<file path="config.mk">
export PLATFORM = asap7
export DESIGN_NAME = deserializer
export DESIGN_NICKNAME = d
export VERILOG_FILES = /design/src/rtl/deserializer_pkg.sv /design/src/rtl/deserializer_control.sv /design/src/rtl/deserializer.sv
export SDC_FILE = /design/constraint.sdc
export NUM_CORES = 1
export LEC_CHECK = 0
export ABC_AREA = 1
export BUFFER_PORTS_ARGS = -buffer_cell BUFx2_ASAP7_75t_R
export CAP_MARGIN = 20
export CORE_MARGIN = 1
export CORE_UTILIZATION = 30
export CORNER = TC
export DETAILED_ROUTE_END_ITERATION = 8
export MAX_ROUTING_LAYER = M5
export PLACE_DENSITY = 0.51
export SLEW_MARGIN = 20
export SYNTH_ARGS = -nofsm -noshare
export SYNTH_HDL_FRONTEND = slang
export SYNTH_SLANG_ARGS = --single-unit
</file>
<file path="constraint.sdc">
# times in ps, capacitances in fF
create_clock -name clk -period 279 [get_ports clk]
set_clock_uncertainty 5 [all_clocks]
set_input_delay 55.8 -clock clk [delete_from_list [all_inputs] [get_ports clk]]
set_output_delay 55.8 -clock clk [all_outputs]
set_load 2 [all_outputs]
</file>
<file path="src/rtl/deserializer_pkg.sv">
// rtl/deserializer_pkg.sv - shared state type and default geometry for the deserializer
package deserializer_pkg;

  // COLLECT: filling sample registers; FULL: frame presented downstream
  typedef enum logic {
    COLLECT = 1'b0,
    FULL    = 1'b1
  } state_t;

  localparam int DEFAULT_BIT_WIDTH = 32;
  localparam int DEFAULT_N_SAMPLES = 8;

endpackage

</file>
<file path="src/rtl/deserializer_control.sv">
// rtl/deserializer_control.sv - frame FSM, write index and per-sample write enables
module deserializer_control
  import deserializer_pkg::*;
#(
  parameter int N_SAMPLES = DEFAULT_N_SAMPLES
) (
  input  logic                 clk,
  input  logic                 reset,
  input  logic                 recv_val,
  input  logic                 send_rdy,
  output logic                 recv_rdy,
  output logic                 send_val,
  output logic [N_SAMPLES-1:0] wr_en,
  output logic                 cnt_clr
);

  localparam int            CW   = $clog2(N_SAMPLES);
  localparam logic [CW-1:0] LAST = CW'(N_SAMPLES - 1);

  state_t        state;
  state_t        state_nxt;
  logic [CW-1:0] cnt;
  logic [CW-1:0] cnt_nxt;

  // State and write index registers; reset wins over any handshake
  always_ff @(posedge clk) begin
    if (reset) begin
      state <= COLLECT;
      cnt   <= '0;
    end else begin
      state <= state_nxt;
      cnt   <= cnt_nxt;
    end
  end

  // Next state, next index, handshake outputs and write enables
  always_comb begin
    state_nxt = state;
    cnt_nxt   = cnt;
    recv_rdy  = 1'b0;
    send_val  = 1'b0;
    wr_en     = '0;
    cnt_clr   = 1'b0;
    if (!reset) begin
      unique case (state)
        COLLECT: begin
          recv_rdy = 1'b1;
          if (recv_val) begin
            for (int i = 0; i < N_SAMPLES; i++) begin
              wr_en[i] = (cnt == CW'(i));
            end
            if (cnt == LAST) begin
              cnt_clr   = 1'b1;
              state_nxt = FULL;
            end else begin
              cnt_nxt = cnt + 1'b1;
            end
          end
        end
        FULL: begin
          send_val = 1'b1;
          // A sample may only enter while the held frame is leaving
          recv_rdy = send_rdy;
          if (send_rdy) begin
            state_nxt = COLLECT;
            if (recv_val) begin
              // First sample of the next frame lands in the same cycle
              wr_en[0] = 1'b1;
              cnt_nxt  = CW'(1);
            end else begin
              cnt_clr = 1'b1;
            end
          end
        end
      endcase
      if (cnt_clr) begin
        cnt_nxt = '0;
      end
    end
  end

endmodule

</file>
<file path="src/rtl/deserializer.sv">
// rtl/deserializer.sv - serial samples in, one parallel frame of N_SAMPLES words out
module deserializer
  import deserializer_pkg::*;
#(
  parameter int BIT_WIDTH = DEFAULT_BIT_WIDTH,
  parameter int N_SAMPLES = DEFAULT_N_SAMPLES
) (
  input  logic                 clk,
  input  logic                 reset,
  input  logic [BIT_WIDTH-1:0] recv_msg,
  input  logic                 recv_val,
  output logic                 recv_rdy,
  output logic [BIT_WIDTH-1:0] send_msg [N_SAMPLES],
  output logic                 send_val,
  input  logic                 send_rdy
);

  logic [N_SAMPLES-1:0] wr_en;
  // Index-clear decision is kept visible for debug; the datapath needs only wr_en
  logic                 cnt_clr_unused;

  deserializer_control #(
    .N_SAMPLES (N_SAMPLES)
  ) u_control (
    .clk      (clk),
    .reset    (reset),
    .recv_val (recv_val),
    .send_rdy (send_rdy),
    .recv_rdy (recv_rdy),
    .send_val (send_val),
    .wr_en    (wr_en),
    .cnt_clr  (cnt_clr_unused)
  );

  for (genvar i = 0; i < N_SAMPLES; i++) begin : g_sample
    logic [BIT_WIDTH-1:0] sample_q;

    // Sample register i: cleared by reset, loaded when its enable fires
    always_ff @(posedge clk) begin
      if (reset) begin
        sample_q <= '0;
      end else if (wr_en[i]) begin
        sample_q <= recv_msg;
      end
    end

    assign send_msg[i] = sample_q;
  end

endmodule

</file>
<file path="asap7_excerpts/config.mk">
# Excerpt of asap7/config.mk
# The design's config.mk overrides what is set with ?=.
export DONT_USE_CELLS          = *x1p*_ASAP7* *xp*_ASAP7*
export DONT_USE_CELLS          += SDF* ICG*
export MIN_ROUTING_LAYER       ?= M2
export MIN_CLK_ROUTING_LAYER   ?= M4
export MAX_ROUTING_LAYER       ?= M7
</file>
<file path="asap7_excerpts/tech.lef">
# Excerpt of asap7/lef/asap7_tech_1x_201209.lef
LAYER M2
  TYPE ROUTING ;
  DIRECTION HORIZONTAL ;
  WIDTH 0.018 ;
  PITCH 0.045 0.036 ;
END M2
LAYER M3
  TYPE ROUTING ;
  DIRECTION VERTICAL ;
  PITCH 0.036 ;
  WIDTH 0.018 ;
END M3
LAYER M4
  TYPE ROUTING ;
  DIRECTION HORIZONTAL ;
  PITCH 0.048 ;
  WIDTH 0.024 ;
END M4
LAYER M5
  TYPE ROUTING ;
  DIRECTION VERTICAL ;
  PITCH 0.048 ;
  WIDTH 0.024 ;
END M5
LAYER M6
  TYPE ROUTING ;
  DIRECTION HORIZONTAL ;
  PITCH 0.064 ;
  WIDTH 0.032 ;
END M6
LAYER M7
  TYPE ROUTING ;
  DIRECTION VERTICAL ;
  PITCH 0.064 ;
  WIDTH 0.032 ;
  TYPE ROUTING ;
  DIRECTION VERTICAL ;
END M7
# Excerpt of asap7/lef/asap7sc7p5t_28_R_1x_220121a.lef
SITE asap7sc7p5t
  CLASS CORE ;
  SIZE 0.054 BY 0.270 ;
END asap7sc7p5t
</file>
<file path="asap7_excerpts/setRC.tcl">
# Excerpt of asap7/setRC.tcl
# kohm/um and fF/um, for estimates until the routed wires are extracted.
set_layer_rc -layer M2 -resistance 4.62311E-02 -capacitance 1.84542E-01
set_layer_rc -layer M3 -resistance 3.63251E-02 -capacitance 1.53955E-01
set_layer_rc -layer M4 -resistance 2.03083E-02 -capacitance 1.89434E-01
set_layer_rc -layer M5 -resistance 1.93005E-02 -capacitance 1.71593E-01
set_layer_rc -layer M6 -resistance 1.18619E-02 -capacitance 1.76146E-01
set_layer_rc -layer M7 -resistance 1.25311E-02 -capacitance 1.47030E-01
set_wire_rc -signal -resistance 3.23151E-02 -capacitance 1.73323E-01
set_wire_rc -clock -resistance 5.13971E-02 -capacitance 1.44549E-01
</file>
<file path="asap7_excerpts/cells.lib">
/* Excerpt of the cell library that the flow read, with its values unchanged. It holds, for a
   selection of cell families, the type with the most total area after synthesis (run 1). Some cells
   of the worst setup path after synthesis (run 1) are included. Some of that path's arcs have their
   delay table, in full. All files have the units and conditions of the first. Other cells,
   attributes and tables are omitted. */
/* asap7/lib/NLDM/asap7sc7p5t_AO_RVT_TT_nldm_211120.lib.gz */
library (asap7sc7p5t_AO_RVT_TT_nldm_211120) {
  delay_model : table_lookup;
  capacitive_load_unit (1,ff);
  leakage_power_unit : "1pW";
  time_unit : "1ps";
  voltage_unit : "1V";
  nom_temperature : 25;
  nom_voltage : 0.7;
  operating_conditions (PVT_0P7V_25C) {
    process : 1;
    temperature : 25;
    voltage : 0.7;
  }
  cell (AOI21x1_ASAP7_75t_R) {
    area : 0.11664;
    leakage_power () {
      value : 126.959;
    }
    pin (Y) {
      direction : output;
      function : "(!A1 * !B) + (!A2 * !B)";
    }
    pin (A1) {
      direction : input;
      capacitance : 1.11252;
    }
    pin (A2) {
      direction : input;
      capacitance : 0.963289;
    }
    pin (B) {
      direction : input;
      capacitance : 1.13437;
    }
  }
}
/* asap7/lib/NLDM/asap7sc7p5t_INVBUF_RVT_TT_nldm_220122.lib.gz */
library (asap7sc7p5t_INVBUF_RVT_TT_nldm_211120) {
  lu_table_template (delay_template_7x7_x1) {
    variable_1 : input_net_transition;
    variable_2 : total_output_net_capacitance;
  }
  cell (INVx1_ASAP7_75t_R) {
    area : 0.04374;
    pin (Y) {
      direction : output;
      function : "!A";
      timing () {
        related_pin : "A";
        timing_sense : negative_unate;
        timing_type : combinational;
        cell_fall (delay_template_7x7_x1) {
          index_1 ("5, 10, 20, 40, 80, 160, 320");
          index_2 ("0.72, 1.44, 2.88, 5.76, 11.52, 23.04, 46.08");
          values ( \
            "6.00518, 8.39622, 13.0781, 22.4237, 41.1426, 78.379, 153.031", \
            "7.71302, 10.1596, 14.8368, 24.1492, 42.761, 80.0613, 154.617", \
            "10.1061, 13.3743, 18.4017, 27.697, 46.399, 83.5346, 158.105", \
            "13.269, 17.8226, 24.5832, 35.049, 53.655, 90.7296, 165.181", \
            "17.3575, 23.7179, 33.1966, 47.1425, 68.0362, 105.158, 179.514", \
            "22.5185, 31.2389, 44.3655, 63.7283, 92.1292, 134.491, 208.906", \
            "28.6074, 40.4989, 58.5851, 85.3283, 124.678, 182.428, 267.697" \
          );
        }
      }
    }
    pin (A) {
      direction : input;
      capacitance : 0.619928;
    }
  }
}
/* asap7/lib/NLDM/asap7sc7p5t_SEQ_RVT_TT_nldm_220123.lib */
library (asap7sc7p5t_SEQ_RVT_TT_nldm_220123) {
  lu_table_template (delay_template_7x7) {
    variable_1 : input_net_transition;
    variable_2 : total_output_net_capacitance;
  }
  cell (DFFHQNx1_ASAP7_75t_R) {
    area : 0.2916;
    leakage_power () {
      value : 229.737;
    }
    pin (QN) {
      direction : output;
      function : "IQN";
      timing () {
        related_pin : "CLK";
        timing_sense : non_unate;
        timing_type : rising_edge;
        cell_rise (delay_template_7x7) {
          index_1 ("5, 10, 20, 40, 80, 160, 320");
          index_2 ("0.72, 1.44, 2.88, 5.76, 11.52, 23.04, 46.08");
          values ( \
            "46.8856, 51.7585, 59.6949, 73.0025, 96.6372, 142.289, 233.065", \
            "48.6113, 53.4897, 61.4278, 74.7336, 98.3684, 144.016, 234.801", \
            "51.8696, 56.7494, 64.6866, 77.9935, 101.628, 147.28, 238.056", \
            "57.2704, 62.1524, 70.0953, 83.3979, 107.046, 152.682, 243.462", \
            "64.7174, 69.5804, 77.5282, 90.8352, 114.478, 160.117, 250.894", \
            "74.8327, 79.7006, 87.6505, 100.964, 124.6, 170.263, 261.046", \
            "88.0252, 92.9301, 100.866, 114.184, 137.832, 183.475, 274.383" \
          );
        }
      }
    }
    pin (CLK) {
      direction : input;
      capacitance : 0.474736;
    }
    pin (D) {
      direction : input;
      capacitance : 0.558822;
    }
    ff (IQN,IQNN) {
      clocked_on : "CLK";
      next_state : "!D";
    }
  }
}
/* asap7/lib/NLDM/asap7sc7p5t_SIMPLE_RVT_TT_nldm_211120.lib.gz */
library (asap7sc7p5t_SIMPLE_RVT_TT_nldm_211120) {
  cell (NAND3x1_ASAP7_75t_R) {
    area : 0.16038;
    leakage_power () {
      value : 116.986;
    }
    pin (Y) {
      direction : output;
      function : "(!A) + (!B) + (!C)";
    }
    pin (A) {
      direction : input;
      capacitance : 1.29358;
    }
    pin (B) {
      direction : input;
      capacitance : 1.26033;
    }
    pin (C) {
      direction : input;
      capacitance : 1.208;
    }
  }
}
</file>
# [Word-level counts from Yosys, hierarchy flattened]
# Cells that the tools add are included.
[classes] add_sub_neg=1 n_eq_ne=11 n_mux=23 n_bitwise=1 reduce_logical=3
[ops] op="8-bit two-way mux" n=2
[ops] op="3-bit equality test (second input constant)" n=4
[ops] op="3-bit two-way mux" n=4
[ops] op="1-bit two-way mux" n=11
[ops] op="2-bit inequality test (second input constant)" n=4
[ops] op="1-bit case mux with 2 select lines" n=4
[ops] op="7-bit two-way mux" n=1
[ops] op="3-bit by 2-bit equality test with 1-bit output (second input constant)" n=2
[ops] op="3-bit case mux with 2 select lines" n=1
[ops] op="4-bit AND reduction" n=1
[ops] op="3-bit by 1-bit adder with 3-bit output (second input constant)" n=1
[ops] op="3-bit by 1-bit equality test with 1-bit output (second input constant)" n=1
[ops] op="3-bit zero test" n=1
[ops] op="2-bit OR reduction" n=1
[ops] op="1-bit inverter" n=1
[word_totals] register_bits=260 word_cells=49

# [Depth between registers and ports, before layout]
# Gate-level depths: netlist (run 1).
[depth] ltp_word=6 ltp_mapped=8 ltp_nobuf=6

# [Cells and area by module]
# From an unflattened synthesis (run 1), not the netlist that was laid out.
[unflattened] hier_cells=1457 area_unflattened_um2=194.176
[by_module_without_submodules] module="deserializer" instances=1 cells_each=1405 area_per_inst_um2=188.024
[by_module_without_submodules] module="deserializer_control" instances=1 cells_each=52 area_per_inst_um2=6.153

# [Least setup slack after synthesis (run 1)]
# OpenSTA, ideal clock, no wires.
[synth_path] kind="register to register" from="register u_control.cnt[2]" to="register g_sample[4].sample_q[0]" arrival_ps=215.0 t_required_ps=252.5 slack_ps=37.5 stages_incl_launch_ff=8 synth_period_minus_slack_ps=241.5 path_cell_list="DFFHQNx1 -> INVx1 -> NAND2x1 -> NOR2x1 -> BUFx4f -> BUFx3 -> AO21x1 -> AOI21x1"
[synth_between] elab_chain_len=4
[synth_lines] item="start, declared" line_no="deserializer_control.sv:22" rtl="logic [CW-1:0] cnt;"
[synth_lines] item="start signal, assigned" line_no="deserializer_control.sv:32" rtl="cnt <= cnt_nxt;"
[synth_lines] item="3-bit equality test" line_no="deserializer_control.sv:50" rtl="wr_en[i] = (cnt == CW'(i));"
[synth_lines] item="8-bit two-way mux" line_no="deserializer_control.sv:48" rtl="if (recv_val) begin"
[synth_lines] item="7-bit two-way mux" line_no="deserializer_control.sv:45" rtl="unique case (state)"
[synth_lines] item="8-bit two-way mux" line_no="deserializer_control.sv:44" rtl="if (!reset) begin"
[synth_lines] item="end signal, assigned" line_no="deserializer.sv:43" rtl="sample_q <= recv_msg;"
[synth_lines] item="end, declared" line_no="deserializer.sv:36" rtl="logic [BIT_WIDTH-1:0] sample_q;"
# No other way between the ends.
# A chain may end at the register's enable or synchronous reset.

# [Worst setup path after layout (run 1)]
[layout_path] from="register u_control.cnt[0]" to="register g_sample[3].sample_q[7]"
[layout_between] elab_chain_len=4
[layout_lines] item="3-bit by 2-bit equality test with 1-bit output" line_no="deserializer_control.sv:50"
[layout_lines] item="8-bit two-way mux" line_no="deserializer_control.sv:48"
[layout_lines] item="7-bit two-way mux" line_no="deserializer_control.sv:45"
[layout_lines] item="8-bit two-way mux" line_no="deserializer_control.sv:44"
[layout_lines] item="end signal, assigned" line_no="deserializer.sv:43"
[layout_lines] item="end, declared" line_no="deserializer.sv:36"
# No other way between the ends.

# [Use of the excerpt's cells after synthesis (run 1)]
[synth_cell_usage] cell_type="DFFHQNx1" n=260 total_area_um2=75.816
[synth_cell_usage] cell_type="NAND3x1" n=225 total_area_um2=36.086
[synth_cell_usage] cell_type="AOI21x1" n=229 total_area_um2=26.711
[synth_cell_usage] cell_type="INVx1" n=262 total_area_um2=11.460
[synth_cell_usage] cell_type="types not in the excerpt (17)" n=516 total_area_um2=47.123
[synth_cell_usage] cell_type="total" n=1492 total_area_um2=197.194

# [Worst setup path after synthesis (run 1), arc by arc]
# OpenSTA, ideal clock, no wires.
[synth_path_start] kind="register to register" launch_clock_arrival_ps=0.0
[synth_arcs] cell_type="DFFHQNx1" arc="CLK->QN" edge_in_out="rise->rise" input_transition_ps=0.0 fanout=4 load_cap_fF=4.87 cell_delay_ps=67.2
[synth_arcs] cell_type="INVx1" arc="A->Y" edge_in_out="rise->fall" input_transition_ps=53.5 fanout=1 load_cap_fF=0.99 cell_delay_ps=16.6
[synth_arcs] cell_type="NAND2x1" arc="B->Y" edge_in_out="fall->rise" input_transition_ps=18.5 fanout=2 load_cap_fF=1.98 cell_delay_ps=18.5
[synth_arcs] cell_type="NOR2x1" arc="B->Y" edge_in_out="rise->fall" input_transition_ps=25.0 fanout=4 load_cap_fF=2.70 cell_delay_ps=20.8
[synth_arcs] cell_type="BUFx4f" arc="A->Y" edge_in_out="fall->fall" input_transition_ps=25.1 fanout=10 load_cap_fF=7.62 cell_delay_ps=29.2
[synth_arcs] cell_type="BUFx3" arc="A->Y" edge_in_out="fall->fall" input_transition_ps=17.6 fanout=10 load_cap_fF=5.47 cell_delay_ps=26.7
[synth_arcs] cell_type="AO21x1" arc="A1->Y" edge_in_out="fall->fall" input_transition_ps=16.9 fanout=1 load_cap_fF=0.96 cell_delay_ps=24.4
[synth_arcs] cell_type="AOI21x1" arc="A2->Y" edge_in_out="fall->rise" input_transition_ps=12.4 fanout=1 load_cap_fF=0.56 cell_delay_ps=11.6
[synth_path_end] arrival_ps=215.0 t_required_ps=252.5 slack_ps=37.5

==> results.cfg, run 1 <==
[status]
status = finished, violations left
violations = negative setup slack

[critical_path]
r2r-end = g_sample[3].sample_q[7]$_SDFFE_PP0P_
cp.required_ps = 346
reg2reg_slack_ps = -2
rr_worst_depth = 4
crit_chain = NOR2x1 -> BUFx24 -> NAND3x1 -> AOI21x1
crit_type = flip-flop to flip-flop
end_kind = flip-flop
worst_ep_arrival_time_ps = 348
critPathSlowestCell = DFFHQNx1
critPathMaxStageDelay_ps = 74
rr_startpoint = u_control.cnt[0]$_SDFFE_PP0P_
critPathMaxFanout = 69
crit_path_start_kind = flip-flop

[cells_and_area]
area_growth_pct = 18.65
nets = 1758
final_core_util = 0.3602
drive_gt1_frac = 0.2478
layout.cells.non_filler = 1967
antenna_cells = 0
nFillCells = 3155

[floorplan]
die-area_um2 = 763.9
initial_core_util = 0.3036
ios = 294
rows = 94
die_h_um = 27.64
die_w_um = 27.64
core_area_um2 = 649.6

[place]
dpl.hpwl_um = 3659
routabilityCongestion = 0.5807
place_ws_ps = 13.30
dp.cells = 1928
io_buffer_count = 293

[clocking]
cts_sinks = 260
clkTransAtPathRegs_ps = 16
cts_buffers = 17
cts_tree = built
clock-root-buffer = BUFx8
cts_max_level = 1
cts_buffer_depth = 3
clk_latency_ps = 86

[timing]
period_share = 1.008
setup_viol_count_final = 5
fin_setup_tns_ps = -5.631
drv_slew = 0
grt_setup_unrepaired = true
period_minus_slack_ps = 281.2
hold_viol_final = 0
slew_headroom = 0.3924
max_freq_mhz = 3556
setup_slack_ps = -2.245
worst_pin_slew_ps = 194.4

[logic_synthesis]
synth.distinct_cells = 21
synth_area_um2 = 197.2
synth_ff_type = DFFHQNx1
netlist_top_cells_count = 262 x INVx1, 260 x DFFHQNx1, 229 x AOI21x1
yosys_warnings = 1
syn_inst = 1492
async_flop_share = 0
synth.area.top_cells = DFFHQNx1 38%, NAND3x1 18%, AOI21x1 14%
synth.avg_cell_area_um2 = 0.1322
synth_most_common_cell = INVx1
synth_fp_nets = 1528
synth-seq-cells = 260
synth_top_area_frac = 0.3845
yosysSeqAreaShare = 0.3845
synth_area_leader_cell = DFFHQNx1

[routing]
wire_per_inst_um = 2.642
vias_per_cell = 6.921
vias = 13610
first_pass_iters = 4
drt-total-wl_um = 5197
drc = 0
first_iter_violations = 337
ant_nets = 0

[power_and_ir_drop]
pwr-share-comb = 0.147
p_leak_nw = 228.4
swShare = 0.2785
power.density_nw_per_um2 = 10370
p_int_mw = 1.751
p_clk_frac = 0.382
ir_drop_v = 0.003735
p_switching_uw = 676.0
finalPower_mw = 2.427
seq_power_share = 0.471

[global_routing]
grt_max_degree = 99
grt_pass1_wl_um = 7534
grt-ovfl-total = 0
grt_usage = 0.1020
grt_pass1_vias = 12580

[worst_hold_path]
hp-class = input pin to flip-flop
hold-path-endpoint = u_control.cnt[2]$_SDFFE_PP0P_
whs_path_depth = 3
worst_hold_startpoint = recv_val

[flow_run]
drv_cap = 0
[repair_timing]
item | 4_1_cts | 5_1_grt
pin swaps | 0 | 14
gates cloned | 0 | 4
hold endpoints to repair | 2 | 0
setup endpoints to repair | 2 | 81
setup buffers | 1 | 1
hold buffers | 3 | 0
gates resized for setup | 3 | 40
[flip-flops by register name, indices dropped and copies added (netlist names)]
| signal | cells |
|---|---|
| g_sample.sample_q | 256 |
| u_control.cnt | 3 |
| u_control.state | 1 |
[through the flow]
step / area, um^2 / hold slack, ps
CTS: 229.1 / 2.542
finish: 234.0 / 8.614
global placement: 221.6 / 58.49
floorplan: 197.2 / 59.29
global route: 234.0 / 3.894
detailed placement: 221.6 / 58.83
[power groups by stage]
stage                     sequential (mW)  combinational (mW)  clock (mW)
after CTS                            1.14               0.342       0.944
after floorplan                      1.18               0.265           0
final                                1.14               0.358       0.928
after global routing                 1.14               0.375       0.977
after detailed placement             1.18               0.340           0
after global placement               1.18               0.338           0
[critical path: cells and delay by family (launching register included)]
kind	cells	cell delay [ps]
compound gates	1	17
simple gates	2	87
buf+inv	1	40
flops	1	74
[layer usage]
layer,global-route usage,vias to the layer above,routed length [um]
M7,-,-,0
M2,0.1876,7604,2182
M3,0.1590,608,2510
M1,-,5221,-
M6,-,0,0
M4,0.01864,181,340
M5,0.01527,0,164
[area by class of cell]
type	count	area (um^2)	area share
Inverter	265	11.71	0.05004
Clock buffer	26	6.794	0.02904
Multi-Input combinational cell	803	97.76	0.4178
Sequential cell	260	75.82	0.3240
Timing Repair Buffer	375	34.85	0.1489
Clock inverter	2	0.1750	0.0007478
Tap cell	236	6.882	0.02941
[worst max path at each step]
| stage | start | end | slack [ps] | cells after the start |
|---|---|---|---|---|
| 6_report | u_control.cnt[0]$_SDFFE_PP0P_ | g_sample[3].sample_q[7]$_SDFFE_PP0P_ | -2 | 4 |
| 5_1_grt | u_control.state$_SDFF_PP0_ | recv_rdy | -7 | 4 |
| 4_1_cts | u_control.state$_SDFF_PP0_ | recv_rdy | -3 | 4 |
| 3_5_place_dp | u_control.state$_SDFF_PP0_ | g_sample[1].sample_q[5]$_SDFFE_PP0P_ | 13 | 7 |
| 3_3_place_gp | recv_val | g_sample[7].sample_q[28]$_SDFFE_PP0P_ | 12 | 7 |
| 2_1_floorplan | u_control.cnt[2]$_SDFFE_PP0P_ | g_sample[4].sample_q[0]$_SDFFE_PP0P_ | 38 | 7 |
[kinds of logic after synthesis]
logic type             Yosys count  synth area share
buffers and inverters          429            0.1312
AO/OA/AOI/OAI                  492            0.2622
flip-flops                     260            0.3845
AND/OR/NAND/NOR                311            0.2221
[layout by cell type (no fill, tap or decap)]
cell / synthesis / layout
BUFx3: 38 / 23
NAND2x2: 3 / 4
OR3x1: 1 / 1
BUFx10: 0 / 4
BUFx6f: 12 / 39
BUFx16f: 0 / 16
INVx2: 1 / 2
INVx1: 262 / 261
NOR2x2: 0 / 2
AO21x1: 195 / 195
BUFx8: 0 / 5
BUFx4f: 8 / 4
AOI21x1: 229 / 229
INVx3: 1 / 2
NAND3x2: 0 / 15
NOR2x1: 11 / 9
DFFHQNx1: 260 / 260
NAND2x1: 69 / 68
BUFx2: 94 / 296
AND3x4: 0 / 1
BUFx24: 0 / 8
NAND3x1: 225 / 210
OAI21x1: 68 / 68
INVx5: 0 / 2
BUFx12f: 0 / 6
AND4x1: 1 / 1
Note: power is estimated with default switching activity, not from simulation.
==> inputs of run 2 (changes only) <==
- SYNTH_HIERARCHICAL: not set -> 1
- SYNTH_MINIMUM_KEEP_SIZE: not set -> 0
==> results.cfg, run 2 <==
[status]
status = finished, violations left
violations = negative setup slack

[timing]
setup_viol_count_final = 49
drv_slew = 0
slew_headroom = 0.7328
hold_viol_final = 0
fin_hold_ws_ps = 6.466
period_share = 1.027
setup_slack_ps = -7.529
grt_setup_unrepaired = true
max_freq_mhz = 3490
period_minus_slack_ps = 286.5
worst_pin_slew_ps = 85.51

[critical_path]
cp_top_family = simple AND/OR/NAND/NOR gates
reg2reg_slack_ps = -8
crit_type = flip-flop to flip-flop
critPathMaxStageDelay_ps = 57
critPathMaxFanout = 12
r2r-end = g_sample[6].sample_q[8]$_SDFFE_PP0P_
crit_cells = 10
worst_ep_arrival_time_ps = 354
crit_chain = BUFx6f -> BUFx6f -> INVx8 -> NOR2x2 -> AND2x4 -> AND3x4 -> INVx6 -> BUFx12f -> NOR2x1 -> NOR2x2
end_kind = flip-flop
critical_path_buf_inv_count = 5
cp.required_ps = 347
rr_startpoint = u_control/state$_SDFF_PP0_
critPathSlowestCell = DFFHQNx1
rr_worst_depth = 10
crit_path_start_kind = flip-flop

[worst_hold_path]
worst_hold_startpoint = recv_msg[31]
hold-path-endpoint = g_sample[7].sample_q[31]$_SDFFE_PP0P_
whs_path_depth = 3
hp-class = input pin to flip-flop

[routing]
dr_wl_m4_um = 380
vias_per_cell = 6.151
top_layer_used = M5
wl_m2_um = 1992
first_iter_violations = 125
drt-total-wl_um = 4830
vias = 12210
wire_per_inst_um = 2.433
ant_nets = 0
first_pass_iters = 4
drc = 0
wl_m3_um = 2267

[floorplan]
rows = 93
die_w_um = 27.43
initial_core_util = 0.3044
ios = 294
die_h_um = 27.43
die-area_um2 = 752.4
core_area_um2 = 637.3

[logic_synthesis]
yosys_warnings = 33
synth.avg_cell_area_um2 = 0.1333
synth_area_um2 = 194.0
syn_inst = 1456
synth_fp_nets = 1492

[place]
io_buffer_count = 293
routabilityCongestion = 0.5846
dpl.hpwl_um = 3673
dp.cells = 1937
place_ws_ps = -7.735

[clocking]
cts_buffers = 17
clkTransAtPathRegs_ps = 17
cts_tree = built
cts_buffer_depth = 3
clk_latency_ps = 88
cts_max_level = 1
clock-root-buffer = BUFx8
cts_sinks = 260

[global_routing]
grt_usage = 0.09944
grt_max_degree = 29
grt_pass1_vias = 11480
grt_pass1_wl_um = 7095
grt-ovfl-total = 0

[power_and_ir_drop]
power.density_nw_per_um2 = 9718
p_leak_nw = 258.6
finalPower_mw = 2.296
ir_drop_v = 0.003856

[cells_and_area]
layout_commonest_cell = NOR2x2
layout.cells.non_filler = 1985
largest_register = g_sample.sample_q
final_core_util = 0.3706
antenna_cells = 0
area_growth_pct = 21.75
top_regs = g_sample.sample_q x256, u_control/cnt x3, u_control/state x1
nets = 1778
largest_reg_flops = 256
drive_gt1_frac = 0.4241
most-common-layout-cells = 300 x NOR2x2, 295 x BUFx2, 264 x OAI21x1

[flow_run]
drv_cap = 0
[run 2: how the worst max path moves through the flow]
stage                                            endpoint                        from
global route        g_sample[7].sample_q[25]$_SDFFE_PP0P_  u_control/state$_SDFF_PP0_
detailed placement  g_sample[2].sample_q[30]$_SDFFE_PP0P_                    recv_val
CTS                                              recv_rdy  u_control/state$_SDFF_PP0_
global placement    g_sample[2].sample_q[25]$_SDFFE_PP0P_                    recv_val
floorplan           g_sample[4].sample_q[10]$_SDFFE_PP0P_  u_control/state$_SDFF_PP0_
finish               g_sample[6].sample_q[8]$_SDFFE_PP0P_  u_control/state$_SDFF_PP0_
[run 2: final cells by class]
type,count,area (um^2)
Multi-Input combinational cell,804,96.49
Tap cell,233,6.794
Clock inverter,5,0.7582
Sequential cell,260,75.82
Inverter,273,12.80
Timing Repair Buffer,386,36.99
Clock buffer,24,6.561
Fill cell,3040,401.1
[run 2: routing by layer]
layer / GRT usage / up-vias
M1: - / 4834
M2: 0.1774 / 6665
M7: - / -
M6: - / 0
M3: 0.1505 / 536
M4: 0.02751 / 175
M5: 0.01710 / 0
[run 2: metrics by stage]
stage / setup TNS [ps] / cell area [um^2]
floorplan: 0 / 194.0
global placement: -162.9 / 217.2
detailed placement: -305.0 / 217.2
CTS: -6.596 / 226.7
global route: -1666 / 236.2
finish: -95.53 / 236.2
[run 2: what timing repair did]
action | 4_1_cts | 5_1_grt
endpoints found under the hold margin | 1 | 0
gates resized for setup | 31 | 140
setup endpoints to repair | 72 | 227
gates cloned | 0 | 5
hold buffers | 1 | 0
pin swaps | 2 | 11
setup buffers | 4 | 12
[run 2: power by group]
group / internal (mW) / switching [mW]
combinational: 0.0706 / 0.155
sequential: 1.13 / 0.00494
clock: 0.508 / 0.426
[run 2: worst register-to-register path, delay by kind of cell, from the launching register on]
family / cells / stage delay, ps
buf+inv: 5 / 97
flops: 1 / 57
simple gates: 5 / 113
==> inputs of run 3 (changes only) <==
- CELL_PAD_IN_SITES_DETAIL_PLACEMENT: not set -> 1
- CELL_PAD_IN_SITES_GLOBAL_PLACEMENT: not set -> 1
- GPL_TIMING_DRIVEN: not set -> 0
- PLACE_DENSITY: 0.51 -> 0.61
==> results.cfg, run 3 (synthesized netlist as in run 2, its figures left out) <==
[status]
status = finished, violations left
violations = negative setup slack

[routing]
vias_per_cell = 6.160
drt-total-wl_um = 5307
wl_m2_um = 2214
drc = 0
wl_m3_um = 2505
ant_nets = 0
dr_wl_m4_um = 413
first_iter_violations = 102
first_pass_iters = 4
vias = 12310
wire_per_inst_um = 2.655

[power_and_ir_drop]
power.density_nw_per_um2 = 9309
ir_drop_v = 0.003921
finalPower_mw = 2.204
p_leak_nw = 260.5

[global_routing]
grt-ovfl-total = 0
grt_pass1_vias = 12120
grt_max_degree = 22
grt_usage = 0.1076
grt_pass1_wl_um = 7582

[critical_path]
cp.required_ps = 218
worst_ep_arrival_time_ps = 219
crit_type = flip-flop to primary output
crit_path_start_kind = flip-flop
critPathMaxFanout = 8
critPathSlowestCell = DFFHQNx1
critPathMostFrequentCell = NOR2x2
critPathMaxStageDelay_ps = 53
end_kind = primary output
crit_chain = BUFx12 -> NOR2x2 -> NOR2x2 -> BUFx6f

[place]
placed_area_um2 = 219.8
place_ws_ps = -40.40
dp.cells = 1950
routabilityCongestion = 0.5812
dpl.hpwl_um = 4033
io_buffer_count = 261

[clocking]
clock-root-buffer = BUFx8
clk_latency_ps = 84
cts_sinks = 260
cts_buffer_depth = 3
cts_max_level = 1
cts_tree = built
clkTransAtPathRegs_ps = 17
cts_buffers = 17

[cells_and_area]
finalInstanceArea_um2 = 236.8
most-common-layout-cells = 298 x BUFx2, 269 x NOR2x2, 264 x OAI21x1
drive_gt1_frac = 0.4088
top_regs = g_sample.sample_q x256, u_control/cnt x3, u_control/state x1
area_growth_pct = 22.05
final_core_util = 0.3716
nets = 1793
antenna_cells = 0
layout.cells.non_filler = 1999
largest_register = g_sample.sample_q
largest_reg_flops = 256
layout_commonest_cell = BUFx2

[timing]
worst_pin_slew_ps = 88.60
drv_slew = 0
grt_setup_unrepaired = true
period_minus_slack_ps = 280.2
hold_viol_final = 0
max_freq_mhz = 3569
slew_headroom = 0.7231
setup_viol_count_final = 2
setup_slack_ps = -1.164
period_share = 1.004

[floorplan]
ios = 294
rows = 93
initial_core_util = 0.3044
core_area_um2 = 637.3
die_h_um = 27.43
die-area_um2 = 752.4
die_w_um = 27.43

[flow_run]
drv_cap = 0

[worst_hold_path]
hp-class = input pin to flip-flop
[run 3: worst paths after layout]
path	from	to	slack, ps	cells past startpoint
worst max-delay path	u_control/state$_SDFF_PP0_	recv_rdy	-1	4
worst min-delay path	recv_msg[0]	g_sample[0].sample_q[0]$_SDFFE_PP0P_	4	3
worst max register to register	u_control/state$_SDFF_PP0_	g_sample[0].sample_q[30]$_SDFFE_PP0P_	-0.6	9
worst min register to register	g_sample[0].sample_q[23]$_SDFFE_PP0P_	g_sample[0].sample_q[23]$_SDFFE_PP0P_	61	3
[run 3: through the flow]
step                TNS (ps)  hold slack (ps)
floorplan                  0            65.72
global placement       -5155            60.79
detailed placement     -5232            60.96
CTS                   -9.700            3.093
global route          -514.7           0.5895
finish                -1.781            4.231
[run 3: final cells by class]
cell class / instances / area (um^2)
Timing Repair Buffer: 282 / 22.15
Multi-Input combinational cell: 804 / 94.03
Inverter: 273 / 12.90
Clock buffer: 24 / 5.613
Buffer: 119 / 19.16
Clock inverter: 4 / 0.3208
Tap cell: 233 / 6.794
Fill cell: 3698 / 400.5
Sequential cell: 260 / 75.83
[run 3: critical path: cells and delay by family (launching register included)]
kind,cells,cell delay (ps)
and+or+nand+nor,2,28
DFF,1,53
buffers and inverters,2,52
[run 3: repair_timing]
item | CTS | global route
setup buffers | 1 | 12
endpoints found under the hold margin | 1 | 0
gates resized for setup | 44 | 140
gates cloned | 0 | 7
pin swaps | 1 | 42
hold buffers | 1 | 0
endpoints found under the setup margin | 173 | 206
[run 3: routing by layer]
metal / global-route usage / part of all wire
M2: 0.1870 / 0.42
M4: 0.03457 / 0.078
M7: - / 0
M5: 0.01562 / 0.033
M3: 0.1656 / 0.47
M6: - / 0
[run 3: where the power goes]
part           switching [mW]  total [mW]  internal, mW
clock network           0.407       0.825         0.418
logic                   0.158       0.241        0.0833
registers             0.00535        1.14          1.13
total                   0.570        2.20          1.63
